**src/rtl/instruction_encoder.sv**
```systemverilog
// RV32I field-to-word encoder feeding a small FIFO that streams words into instruction memory.
// Optional build macro ENCODER_RANGE_CHECK_EN: drop and flag immediates that do not fit their format.
module instruction_encoder #(
  parameter int unsigned DEPTH        = 4,
  parameter logic [31:0] BASE_ADDRESS = 32'h0000_0000
) (
  input  logic                       i_clk,
  input  logic                       i_reset_n,
  input  logic                       i_restart,
  input  logic                       i_valid,
  output logic                       o_ready,
  input  logic [2:0]                 i_format,
  input  logic [2:0]                 i_funct3,
  input  logic [4:0]                 i_source_register1,
  input  logic [4:0]                 i_source_register2,
  input  logic [4:0]                 i_destination_register,
  input  logic [31:0]                i_immediate,
  output logic                       o_imem_write_enable,
  input  logic                       i_imem_ready,
  output logic [31:0]                o_imem_address,
  output logic [31:0]                o_imem_data,
  output logic [$clog2(DEPTH):0]     o_count,
  output logic                       o_error
);

  localparam int unsigned PTR_W = $clog2(DEPTH);
  localparam int unsigned CNT_W = PTR_W + 1;

  typedef enum logic [2:0] {
    FMT_OP_IMM = 3'd0,
    FMT_OP     = 3'd1,
    FMT_BRANCH = 3'd2,
    FMT_STORE  = 3'd3,
    FMT_JAL    = 3'd4
  } format_e;

  localparam logic [6:0] OPC_OP_IMM = 7'b0010011;
  localparam logic [6:0] OPC_OP     = 7'b0110011;
  localparam logic [6:0] OPC_BRANCH = 7'b1100011;
  localparam logic [6:0] OPC_STORE  = 7'b0100011;
  localparam logic [6:0] OPC_JAL    = 7'b1101111;

  logic [4:0]  rs1, rs2, rd;
  logic [2:0]  f3;
  logic [31:0] imm;
  logic [31:0] word;
  logic        format_ok;
  logic        imm_ok;

  assign rs1 = i_source_register1;
  assign rs2 = i_source_register2;
  assign rd  = i_destination_register;
  assign f3  = i_funct3;
  assign imm = i_immediate;

  // NOTE: every always_comb output gets a default first so no path infers a latch.
  always_comb begin
    word      = '0;
    format_ok = 1'b1;
    case (i_format)
      FMT_OP_IMM: word = {imm[11:0], rs1, f3, rd, OPC_OP_IMM};
      FMT_OP:     word = {7'b0000000, rs2, rs1, f3, rd, OPC_OP};
      FMT_BRANCH: word = {imm[12], imm[10:5], rs2, rs1, f3, imm[4:1], imm[11], OPC_BRANCH};
      FMT_STORE:  word = {imm[11:5], rs2, rs1, f3, imm[4:0], OPC_STORE};
      FMT_JAL:    word = {imm[20], imm[10:1], imm[11], imm[19:12], rd, OPC_JAL};
      default:    format_ok = 1'b0;
    endcase
  end

`ifdef ENCODER_RANGE_CHECK_EN
  // A value fits N signed bits when every bit above the sign bit copies it.
  logic fits_12, fits_13_even, fits_21_even;
  assign fits_12      = (&imm[31:11]) | ~(|imm[31:11]);
  assign fits_13_even = ((&imm[31:12]) | ~(|imm[31:12])) & ~imm[0];
  assign fits_21_even = ((&imm[31:20]) | ~(|imm[31:20])) & ~imm[0];

  always_comb begin
    imm_ok = 1'b1;
    case (i_format)
      FMT_OP_IMM, FMT_STORE: imm_ok = fits_12;
      FMT_BRANCH:            imm_ok = fits_13_even;
      FMT_JAL:               imm_ok = fits_21_even;
      default:               imm_ok = 1'b1;
    endcase
  end
`else
  logic unused_imm_hi;
  assign unused_imm_hi = ^imm[31:21];
  assign imm_ok        = 1'b1;
`endif

  logic [31:0]      mem_q [DEPTH];
  logic [PTR_W-1:0] wr_ptr_q, wr_ptr_d, rd_ptr_q, rd_ptr_d;
  logic [CNT_W-1:0] count_q, count_d;
  logic [31:0]      addr_q, addr_d;
  logic             error_q, error_d;
  logic             accept, push, pop;

  assign o_ready = (count_q != CNT_W'(DEPTH));
  assign accept  = i_valid && o_ready;
  assign push    = accept && format_ok && imm_ok && !i_restart;
  assign pop     = (count_q != '0) && i_imem_ready && !i_restart;

  always_comb begin
    wr_ptr_d = wr_ptr_q;
    rd_ptr_d = rd_ptr_q;
    count_d  = count_q;
    addr_d   = addr_q;
    error_d  = error_q;
    if (i_restart) begin
      wr_ptr_d = '0;
      rd_ptr_d = '0;
      count_d  = '0;
      addr_d   = BASE_ADDRESS;
      error_d  = 1'b0;
    end else begin
      if (push) wr_ptr_d = wr_ptr_q + PTR_W'(1);
      if (pop) begin
        rd_ptr_d = rd_ptr_q + PTR_W'(1);
        addr_d   = addr_q + 32'd4;
      end
      case ({push, pop})
        2'b10:   count_d = count_q + CNT_W'(1);
        2'b01:   count_d = count_q - CNT_W'(1);
        default: count_d = count_q;
      endcase
      if (accept && !(format_ok && imm_ok)) error_d = 1'b1;
    end
  end

  // NOTE: sequential state uses non-blocking assignments only.
  always_ff @(posedge i_clk or negedge i_reset_n) begin
    if (!i_reset_n) begin
      wr_ptr_q <= '0;
      rd_ptr_q <= '0;
      count_q  <= '0;
      addr_q   <= BASE_ADDRESS;
      error_q  <= 1'b0;
    end else begin
      wr_ptr_q <= wr_ptr_d;
      rd_ptr_q <= rd_ptr_d;
      count_q  <= count_d;
      addr_q   <= addr_d;
      error_q  <= error_d;
    end
  end

  // NOTE: FIFO storage is not reset; its contents are only observed when count_q is non-zero.
  always_ff @(posedge i_clk) begin
    if (push) mem_q[wr_ptr_q] <= word;
  end

  assign o_imem_write_enable = (count_q != '0);
  assign o_imem_data         = (count_q != '0) ? mem_q[rd_ptr_q] : 32'h0;
  assign o_imem_address      = addr_q;
  assign o_count             = count_q;
  assign o_error             = error_q;

endmodule

```
**config.mk**
```make
export PLATFORM = ihp-sg13g2
export DESIGN_NAME = instruction_encoder
export DESIGN_NICKNAME = d
export VERILOG_FILES = /design/src/rtl/instruction_encoder.sv
export SDC_FILE = /design/constraint.sdc
export NUM_CORES = 1
export LEC_CHECK = 0
export BUFFER_PORTS_ARGS = -buffer_cell sg13g2_buf_2
export CAP_MARGIN = 20
export CORE_UTILIZATION = 30
export DETAILED_ROUTE_END_ITERATION = 10
export GPL_ROUTABILITY_DRIVEN = 0
export PLACE_DENSITY_LB_ADDON = 0.1
export SYNTH_ARGS = -nofsm -noshare
export SYNTH_HDL_FRONTEND = slang
export SYNTH_SLANG_ARGS = --single-unit
```
**constraint.sdc**
```tcl
create_clock -name i_clk -period 1.7 [get_ports i_clk]
set_clock_uncertainty 0.15 [all_clocks]
set_input_delay 0.255 -clock i_clk [delete_from_list [all_inputs] [get_ports i_clk]]
set_output_delay 0.255 -clock i_clk [all_outputs]
set_load 0.01 [all_outputs]
```
# Word-level counts from Yosys, hierarchy flattened
# Memories as Yosys holds them, arrays and structs flattened.
# Cells that the tools add are included.
totals:
  in_bits: 58
  elab_cells: 48
  mem_bits_rw: 128
  ff_bits: 40
  out_inout_bits: 70
  mem_count: 1
classes:
  reduce_logical: 15
  n_addsub: 5
  mux: 15
  n_eq_ne: 7
mem_list:
  columns: ["name", "words", "width", "read_ports", "rd_ports_with_merged_regs", "wr", "line", "rtl"]
  rows:
  - ["mem_q", 4, 32, 1, 0, 1, "92", "logic [31:0] mem_q [DEPTH];"]
op_table:
  columns: ["cell", "count"]
  rows:
  - ["$pmux W32 S5", 1]
  - ["$mux W32", 3]
  - ["$add A32 B3 Y32 const B", 1]
  - ["$mux W2", 4]
  - ["$eq A3 B2 Y1 const B", 2]
  - ["$logic_and A1 B1 Y1", 6]
  - ["$pmux W3 S2", 1]
  - ["$reduce_bool A2 Y1", 3]
  - ["$reduce_bool A3 Y1", 2]
  - ["$mux W1", 5]
  - ["$reduce_or A5 Y1", 1]
  - ["$add A2 B1 Y2 const B", 2]
  - ["$add A3 B1 Y3 const B", 1]
  - ["$eq A3 B1 Y1 const B", 1]
  - ["$eq A3 B3 Y1 const B", 1]
  - ["$logic_not A3 Y1", 1]
  - ["$mux W3", 1]
  - ["$ne A3 B3 Y1 const B", 1]
  - ["$sub A3 B1 Y3 const B", 1]
  - ["$eq A2 B1 Y1 const B", 1]
  - ["$eq A2 B2 Y1 const B", 1]
  - ["$logic_not A1 Y1", 2]

# Logic depth before layout (Yosys ltp)
# Gate-level depths: netlist of run 1.
logic_depth:
  ltp_word: 8
  ltp_mapped: 8
  mapped_depth_nobuf: 4

# Worst setup path before layout of run 1
# No wires, ideal clock.
synth_timing:
  path_kind: "reg-to-reg"
  startpoint: "reg addr_q[12], in the netlist o_imem_address[12]"
  endpoint: "reg addr_q[30], in the netlist o_imem_address[30]"
  required_time_ns: 1.428
  path_slack_ns: 0.288
  arrival_time_ns: 1.140
  stages_incl_launch_ff: 7
  path_buffers: 2
  setup_time_ns: 0.122
  synth_period_minus_slack_ns: 1.412
  cell_sequence: "dfrbpq_1 > nand4_1 > or4_1 > buf_4 > buf_8 > nor4_1 > mux2_1"
synth_via:
  elab_chain_len: 3
synth_rtl:
  columns: ["item", "line", "rtl"]
  rows:
  - ["start: declaration", "95", "logic [31:0] addr_q, addr_d;"]
  - ["start signal: assignment", "143", "addr_q <= addr_d;"]
  - ["$add A32 B3 Y32", "120", "addr_d = addr_q + 32'd4;"]
  - ["$mux W32", "118", "if (pop) begin"]
  - ["$mux W32", "110", "if (i_restart) begin"]
# Every way passes these cells. The select of a mux whose other input is x is not followed.
# A chain may end at the register's enable or synchronous reset.

# Final worst setup path of run 1
layout_timing:
  startpoint: "reg rd_ptr_q[0]"
  endpoint: "out o_imem_data[22]"
layout_via:
  elab_chain_len: 2
layout_rtl:
  columns: ["item", "line", "rtl"]
  rows:
  - ["start: declaration", "93", "logic [PTR_W-1:0] wr_ptr_q, wr_ptr_d, rd_ptr_q, rd_ptr_d;"]
  - ["start signal: assignment", "141", "rd_ptr_q <= rd_ptr_d;"]
  - ["$mem_v2 Z4 W32", null, null]
  - ["$mux W32", "154", "assign o_imem_data = (count_q != '0) ? mem_q[rd_ptr_q] : 32'h0;"]
  - ["end: declaration", "21", "output logic [31:0] o_imem_data,"]
# Every way passes these cells.

==> flow_summary.toml, run 1 <==
[run_status]
status = "finished with violations"
violations = "fanout limit"

[routing]
drt_iter0_markers = 207
vias = 5594
dr.pass1.iters = 4
wl_metal2_um = 16300
wl_metal4_um = 141
wl_metal3_um = 13400
routedWlPerCell_um = 30.4
routed_wl_um = 29800
via_per_inst = 5.71
drc = 0
postRouteAntennaNets = 0

[synth]
syn_inst = 665
yosys_warnings = 1
synth_top_cell_area_share_pct = 52.5
yosysUniqueCellTypes = 36
syn_avg_cell_area_um2 = 22.2
ys_ff_latch = 158
synth_area_leader_cell = "dfrbpq_1"
synthesis.area_mm2 = 0.0148
yosysSeqAreaShare_pct = 52.5
synth_flop_cell = "dfrbpq_1"
ys_top_cells_by_area = "dfrbpq_1, mux2_1, mux4_1"

[pwr]
power.internal_mw = 9.12
clock_power_share_pct = 37.2
swShare_pct = 16.6
p_leak_nw = 2000
p_switching_mw = 1.82
power.density_mw_per_mm2 = 593
power_frac_seq_pct = 54.1
peakVddDrop_v = 0.00518
p_total_mw = 10.9
p_comb_share_pct = 8.6

[timing]
setup-tns-final_ns = 0
setup_violations = 0
grt_setup_unrepaired = "false"
tightest_slew_ns = 0.362
relSlewSlack_pct = 85.6
min_period_ns = 1.59
drv_slew = 0
fin_crit_sh_pct = 93.7
fmax_ghz = 0.627
hold_violations = 0
drv_fanout = 1
fin_hold_ws_ns = 0.0373

[clocking]
clk_pin_slew_ns = 0.03
numCtsBuffers = 49
h-tree-depth = 5
clock_sinks = 158
cts_buffer_depth = 3
cts_root_buf = "buf_8"
cts_tree = "built"
clk_latency_ns = 0.37

[global_routing]
grt_pass1_wl_um = 45600
grt_use_total_pct = 6.07
antenna_found_initial = 0
gr-total-overflow = 0
grt_start_max_net_pins = 17
first_global_vias = 6231

[layout]
fin_area_mm2 = 0.0184
diodes = 0
final_common_cell = "dfrbpq_1"
drive_gt1_share_pct = 22.6
fin_nets = 1038
layout.cells.non_filler = 980
syn2layout_area_growth_pct = 25.0
final_cell_mix = "dfrbpq_1, mux2_1, buf_2"

[hold_path]
hp-class = "in -> reg"
holdPathStages = 3

[floorplan]
fp-row-count = 58
dieArea_mm2 = 0.0659
tapCellCount = 0
ios = 128
core-area_mm2 = 0.0485
die_y_um = 257
die_x_um = 257
start_util_pct = 30.4

[worst_setup_path]
crit_fanout = 8
crit_arrival_ns = 1.19
max_stage_delay_ns = 0.23
r2r.worst_path.cells = 5
setup.worst_path.start_class = "flip-flop"
required_ns = 1.29
slowest_stage = "mux4_1"
critical_path_class = "reg -> out"
end_kind = "primary output"
worstPathCellList = "buf_16 -> buf_16 -> mux4_1 -> and2_2 -> buf_2"
cp_common_cell = "buf_16"

[run]
maxCapViolCount = 0

[placement]
dpl.hpwl_um = 22700
port_buffers = 114
dp_cells = 924
placed_cell_area_mm2 = 0.0167
## cell usage after synthesis (2+ instances only)
master    count
dfrbpq_1    158
nor3_1        4
nor2_1       39
or4_1         2
buf_1        30
buf_2         7
nor3_2        7
inv_1        23
a221oi_1      3
buf_4        13
buf_8        11
buf_16        2
mux4_1       30
or2_1         2
nand4_1       9
mux2_1      134
xor2_1        3
a21o_1        2
and2_1       38
o21ai_1      27
nor4_2        2
nand2_1      25
and4_1        2
or3_2         4
nand3_1      19
nand2b_1      9
xnor2_1      12
nor4_1       10
a21oi_1      13
or3_1         3
nor2b_1      17
## sequential cells by signal (all words and copies together), names as in the netlist
name / cells
o_imem_address: 30
rd_ptr_q: 2
mem_q: 120
o_error: 1
o_count: 3
wr_ptr_q: 2
## final cells by class
type | count | area [um^2]
tie cells | 122 | 885
clock inverters | 2 | 10.9
flip-flops and latches | 158 | 7750
multi-input cells | 419 | 6060
fillers | 2999 | 30100
clock buffers | 49 | 1500
repair buffers | 207 | 2110
inverters | 23 | 125
## cells by family (layout without fill, tap and decap cells)
| logic type | Yosys count | after routing | share of synthesized area, % |
|---|---|---|---|
| compound gates | 46 | 46 | 3.00 |
| simple gates | 194 | 194 | 12.3 |
| buf+inv | 86 | 281 | 6.41 |
| xor+xnor | 15 | 15 | 1.48 |
| flops | 158 | 158 | 52.5 |
| mux | 164 | 164 | 24.2 |
| other cells | 2 | 122 | 0.0984 |
## worst max-delay path: cells and delay by family, from the launching register on
family / cells / cell delay (ns)
buf+inv: 3 / 0.28
flops: 1 / 0.20
mux: 1 / 0.23
simple gates: 1 / 0.11
## path summary, 6_finish.rpt
kind,slack (ns),startpoint,end
worst max-delay path,0.11,rd_ptr_q[0],o_imem_data[22]
worst min-delay path,0.04,i_immediate[5],mem_q[2][25]
worst max register to register,0.11,o_imem_address[12],o_imem_address[26]
worst min register to register,0.14,mem_q[1][1],mem_q[1][1]
max in group asynchronous,0.72,i_reset_n,o_imem_address[4]
min in group asynchronous,0.35,i_reset_n,o_imem_address[17]
## metrics by stage
stage,setup slack (ns),utilization (%)
final,0.106,38.0
after global routing,0.000834,38.0
after CTS,0.00684,37.9
after detailed placement,0.0293,34.5
after global placement,0.0411,34.5
after floorplan,0.288,-
## power by group through the flow
stage,registers (mW),clock network (mW),logic [mW]
6_report,5.92,4.07,0.944
5_1_grt,5.96,4.32,1.05
4_1_cts,5.93,4.15,0.953
3_5_place_dp,5.97,0,0.929
3_3_place_gp,5.95,0,0.914
2_1_floorplan,5.90,0,0.689
## layer usage
metal   part of all wire (%)  up-vias  GRT usage (%)
Metal4                  0.47        2              0
Metal2                    55     2551           14.8
Metal1                     -     3004              -
Metal5                0.0034        -              0
Metal3                    45       37           9.94
## timing repair
item / 4_1_cts / 5_1_grt
setup buffers: 1 / 1
hold buffers: 3 / 0
resized for setup: 10 / 11
setup endpoints to repair: 29 / 22
pin swaps: 0 / 1
hold endpoints to repair: 6 / 0
Note: power is estimated with default switching activity, not from simulation.
==> inputs of run 2 (changes only) <==
--- a/config.mk
+++ b/config.mk
@@ -10,7 +10,7 @@
 export CORE_UTILIZATION = 30
 export DETAILED_ROUTE_END_ITERATION = 10
 export GPL_ROUTABILITY_DRIVEN = 0
-export PLACE_DENSITY_LB_ADDON = 0.1
+export PLACE_DENSITY = 0.47
 export SYNTH_ARGS = -nofsm -noshare
 export SYNTH_HDL_FRONTEND = slang
 export SYNTH_SLANG_ARGS = --single-unit
==> run 2 against run 1 <==
Against the previous run:
- the flow still finishes with violations (fanout limit)
- clock-buffer cell count did not move
- critical path depth did not move
- sequential cell count did not move
- largest cell class unchanged
- global-route usage fell by 0.26 points
- routed wire length fell by 4.8%
- worst setup slack got worse by 0.0014 ns
- design area rose by 0.52%
- core utilization rose by 0.20 points
==> flow_summary.toml, run 2 (synthesis results as in run 1) <==
[layout]
final_common_cell = "dfrbpq_1"
regMostFlops = "mem_q"
diodes = 0
fin_nets = 1052
largest_reg_flops = 120
layout.cells.non_filler = 994
drive_gt1_share_pct = 22.7
syn2layout_area_growth_pct = 25.6
final_cell_mix = "dfrbpq_1, mux2_1, buf_2"

[pwr]
p_leak_nw = 1990
p_comb_share_pct = 8.5
p_switching_mw = 1.77
power.internal_mw = 9.11
power.density_mw_per_mm2 = 587
swShare_pct = 16.3
peakVddDrop_v = 0.00544
clock_power_share_pct = 37.2
power_frac_seq_pct = 54.3

[clocking]
cts_root_buf = "buf_8"
clock_sinks = 158
cts_tree = "built"
cts_buffer_depth = 3
h-tree-depth = 5
clk_pin_slew_ns = 0.02
clk_latency_ns = 0.37
numCtsBuffers = 49

[placement]
dpl.hpwl_um = 21400
port_buffers = 114
dp_cells = 933

[hold_path]
hp-class = "in -> reg"

[timing]
drv_slew = 0
grt_setup_unrepaired = "false"
fin_crit_sh_pct = 93.8
fin_hold_ws_ns = 0.0331
setup_violations = 0
fmax_ghz = 0.627
tightest_slew_ns = 0.291
hold_violations = 0
min_period_ns = 1.60
relSlewSlack_pct = 88.4
drv_fanout = 1
setup-tns-final_ns = 0

[global_routing]
gr-total-overflow = 0
grt_use_total_pct = 5.81
grt_start_max_net_pins = 17
first_global_vias = 6180
antenna_found_initial = 0
grt_pass1_wl_um = 43700

[floorplan]
core-area_mm2 = 0.0485
dieArea_mm2 = 0.0659
die_y_um = 257
start_util_pct = 30.4
fp-row-count = 58
tapCellCount = 0
die_x_um = 257
ios = 128

[worst_setup_path]
required_ns = 1.29
critPathBufInv = 3
critical_path_class = "reg -> out"
crit_arrival_ns = 1.19
max_stage_delay_ns = 0.23
setup.worst_path.start_class = "flip-flop"
worstPathCellList = "buf_8 -> buf_8 -> mux4_1 -> and2_1 -> buf_2"
crit_family = "buffers and inverters"
end_kind = "primary output"
slowest_stage = "mux4_1"
crit_fanout = 6
cp_common_cell = "buf_8"

[routing]
drt_iter0_markers = 210
routed_wl_um = 28400
postRouteAntennaNets = 0
drc = 0
routedWlPerCell_um = 28.5
via_per_inst = 5.56
dr.pass1.iters = 4
vias = 5531

[run]
maxCapViolCount = 0

[run_status]
status = "finished with violations"
violations = "fanout limit"
run 2: power groups by stage:
| stage | clock network, mW | registers (mW) | logic, mW |
|---|---|---|---|
| after floorplan | 0 | 5.90 | 0.689 |
| after global placement | 0 | 5.96 | 0.910 |
| after detailed placement | 0 | 5.96 | 0.916 |
| after CTS | 4.12 | 5.92 | 0.937 |
| after global routing | 4.30 | 5.95 | 1.02 |
| final | 4.05 | 5.91 | 0.924 |
run 2: layout make-up:
class,count,area (um^2)
Sequential cell,158,7750
Clock buffer,49,1500
Multi-Input combinational cell,419,6050
Clock inverter,2,10.9
Fill cell,3004,30000
Inverter,23,125
Timing Repair Buffer,221,2200
Tie cell,122,885
run 2: path summary, 6_finish.rpt:
kind / startpoint / to / slack, ns / depth (start not counted)
min in group asynchronous: i_reset_n / o_imem_address[28] / 0.34 / 2
setup reg to reg: o_imem_address[5] / o_imem_address[28] / 0.16 / 5
hold / removal: i_immediate[6] / mem_q[3][26] / 0.03 / 3
hold reg to reg: mem_q[1][1] / mem_q[1][1] / 0.13 / 1
max in group asynchronous: i_reset_n / o_imem_address[3] / 0.69 / 4
setup / recovery: rd_ptr_q[0] / o_imem_data[2] / 0.10 / 5
run 2: repair_timing:
| action | CTS | global route |
|---|---|---|
| endpoints found under the setup margin | 30 | 38 |
| pin swaps | 1 | 1 |
| setup buffers | 2 | 7 |
| endpoints found under the hold margin | 2 | 0 |
| gates resized for setup | 14 | 7 |
| hold buffers | 1 | 0 |
run 2: metrics by stage:
| stage | setup slack, ns | utilization, % | total power [mW] | area [um^2] |
|---|---|---|---|---|
| final | 0.105 | 38.2 | 10.9 | 18500 |
| after global routing | 0.00919 | 38.2 | 11.3 | 18500 |
| after CTS | 0.00271 | 38.0 | 11.0 | 18500 |
| after floorplan | 0.288 | - | 6.59 | 15600 |
| after global placement | -0.00267 | 34.7 | 6.87 | 16800 |
| after detailed placement | -0.0223 | 34.7 | 6.88 | 16800 |
run 2: routing by layer:
| layer | GRT usage (%) | wire length [um] | vias up |
|---|---|---|---|
| Metal1 | - | - | 3032 |
| Metal2 | 14.2 | 15800 | 2474 |
| Metal4 | 0 | 164 | 0 |
| Metal5 | 0 | 0 | - |
| Metal3 | 9.45 | 12400 | 25 |
run 2: tightest hold or removal path, cell delays in order:
cell	delay, ns
buf_2	0.06
and2_1	0.09
mux2_1	0.11
==> inputs of run 3 (changes only) <==
==> constraint.sdc (replaced) <==
create_clock -name i_clk -period 1.7 [get_ports i_clk]
set_clock_uncertainty 0.15 [all_clocks]
set_input_delay 0.255 -clock i_clk [delete_from_list [all_inputs] [get_ports i_clk]]
set_output_delay 0.255 -clock i_clk [all_outputs]
set_load 0.05 [all_outputs]
==> run 3 against run 2 <==
Against the previous run:
- the flow still finishes with violations (fanout limit)
- routed wire length rose by 0.19%
- die area did not move
- critical path depth did not move
- worst setup slack got worse by 0.063 ns
- first-iteration DRC count fell by 18%
- final cell count fell by 0.60%
==> flow_summary.toml, run 3 (synthesis results as in run 1) <==
[run_status]
status = "finished with violations"
violations = "fanout limit"

[layout]
syn2layout_area_growth_pct = 27.0
fin_nets = 1046
largest_reg_flops = 120
drive_gt1_share_pct = 23.3
finalCoreUtilization_pct = 38.6
diodes = 0
regMostFlops = "mem_q"
final_common_cell = "dfrbpq_1"
final_cell_mix = "dfrbpq_1, mux2_1, tiehi"

[clocking]
cts_root_buf = "buf_8"
cts_tree = "built"
clock_sinks = 158
clk_latency_ns = 0.37
cts_buffer_depth = 3
numCtsBuffers = 49
clk_pin_slew_ns = 0.03
h-tree-depth = 5

[worst_setup_path]
crit_arrival_ns = 1.25
max_stage_delay_ns = 0.24
critical_path_class = "reg -> out"
required_ns = 1.29
end_kind = "primary output"
setup.worst_path.start_class = "flip-flop"
crit_fanout = 4
worstPathCellList = "buf_8 -> buf_1 -> mux4_1 -> and2_1 -> buf_4"
slowest_stage = "dfrbpq_2"

[timing]
fmax_ghz = 0.603
min_period_ns = 1.66
relSlewSlack_pct = 88.4
tightest_slew_ns = 0.292
grt_setup_unrepaired = "true"
fin_crit_sh_pct = 97.5
hold_violations = 0
drv_fanout = 1
setup_violations = 0
drv_slew = 0

[placement]
dpl.hpwl_um = 21600
port_buffers = 114

[pwr]
power.density_mw_per_mm2 = 588
p_leak_nw = 1990
peakVddDrop_v = 0.00444
p_total_mw = 11.0

[floorplan]
tapCellCount = 0
die_x_um = 257
fp-row-count = 58
ios = 128
dieArea_mm2 = 0.0659
core-area_mm2 = 0.0485
start_util_pct = 30.4
die_y_um = 257

[routing]
drc = 0
via_per_inst = 5.53
routedWlPerCell_um = 28.8
vias = 5464
drt_iter0_markers = 173
routed_wl_um = 28400
dr.pass1.iters = 4
postRouteAntennaNets = 0

[run]
maxCapViolCount = 0

[global_routing]
antenna_found_initial = 0
grt_pass1_wl_um = 43000
grt_start_max_net_pins = 17
gr-total-overflow = 0
grt_use_total_pct = 5.76
first_global_vias = 6057

[hold_path]
hp-class = "in -> reg"
-- run 3: changes by cell type in the layout (fill, tap and decap cells not counted) --
cell / change
buf_1: -7
and2_1: -5
buf_4: +14
and2_2: +5
buf_16: +1
buf_8: +8
dlygate4sd3_1: +2
buf_2: -24
-- run 3: report_power, final --
group	switching, mW	internal (mW)
Clock	1.26	2.79
Sequential	0.170	5.75
Combinational	0.432	0.612
-- run 3: worst max-delay path, delay by kind of cell (launching register included) --
family	cells	cell delay, ns
flops	1	0.24
simple gates	1	0.08
buf+inv	3	0.33
mux	1	0.23
-- run 3: through the flow --
stage	setup slack, ns	setup TNS (ns)	hold slack, ns	cells	area [um^2]
5_1_grt	-0.0303	-0.164	0.0113	988	18700
6_report	0.0419	0	0.0393	988	18700
3_5_place_dp	0.0214	0	0.125	930	16800
2_1_floorplan	0.0264	0	0.113	785	15600
4_1_cts	-0.0436	-0.257	0.0183	987	18500
3_3_place_gp	0.0286	0	0.123	930	16800
-- run 3: final timing paths --
| kind | start | to | cells after the start | slack, ns |
|---|---|---|---|---|
| min reg2reg | mem_q[2][1] | mem_q[2][1] | 1 | 0.13 |
| min in group asynchronous | i_reset_n | o_imem_address[13] | 2 | 0.33 |
| max | rd_ptr_q[0] | o_imem_data[7] | 5 | 0.04 |
| min | i_immediate[8] | mem_q[3][28] | 3 | 0.04 |
| max in group asynchronous | i_reset_n | rd_ptr_q[1] | 4 | 0.60 |
| max reg2reg | o_imem_address[5] | o_imem_address[26] | 5 | 0.20 |
-- run 3: per-layer routing --
metal	GRT usage, %	vias to the layer above	wire length [um]
Metal1	-	3012	-
Metal2	14.1	2441	15700
Metal3	9.36	11	12700
Metal4	0	0	50
Metal5	0	-	0
-- run 3: area by class of cell --
class | count | area, um^2
clock buffer | 49 | 1500
clock inverter | 2 | 10.9
fill | 2977 | 29800
inverter | 23 | 125
multi-input combinational | 419 | 6060
sequential | 158 | 7750
tie | 122 | 885
timing repair buffer | 215 | 2410
-- run 3: timing repair --
item                                    in CTS  in global routing
setup buffers                                3                  1
gates resized for setup                     23                 42
hold buffers                                 3                  0
pin swaps                                    1                  7
endpoints found under the setup margin      32                 32
hold endpoints to repair                     7                  0
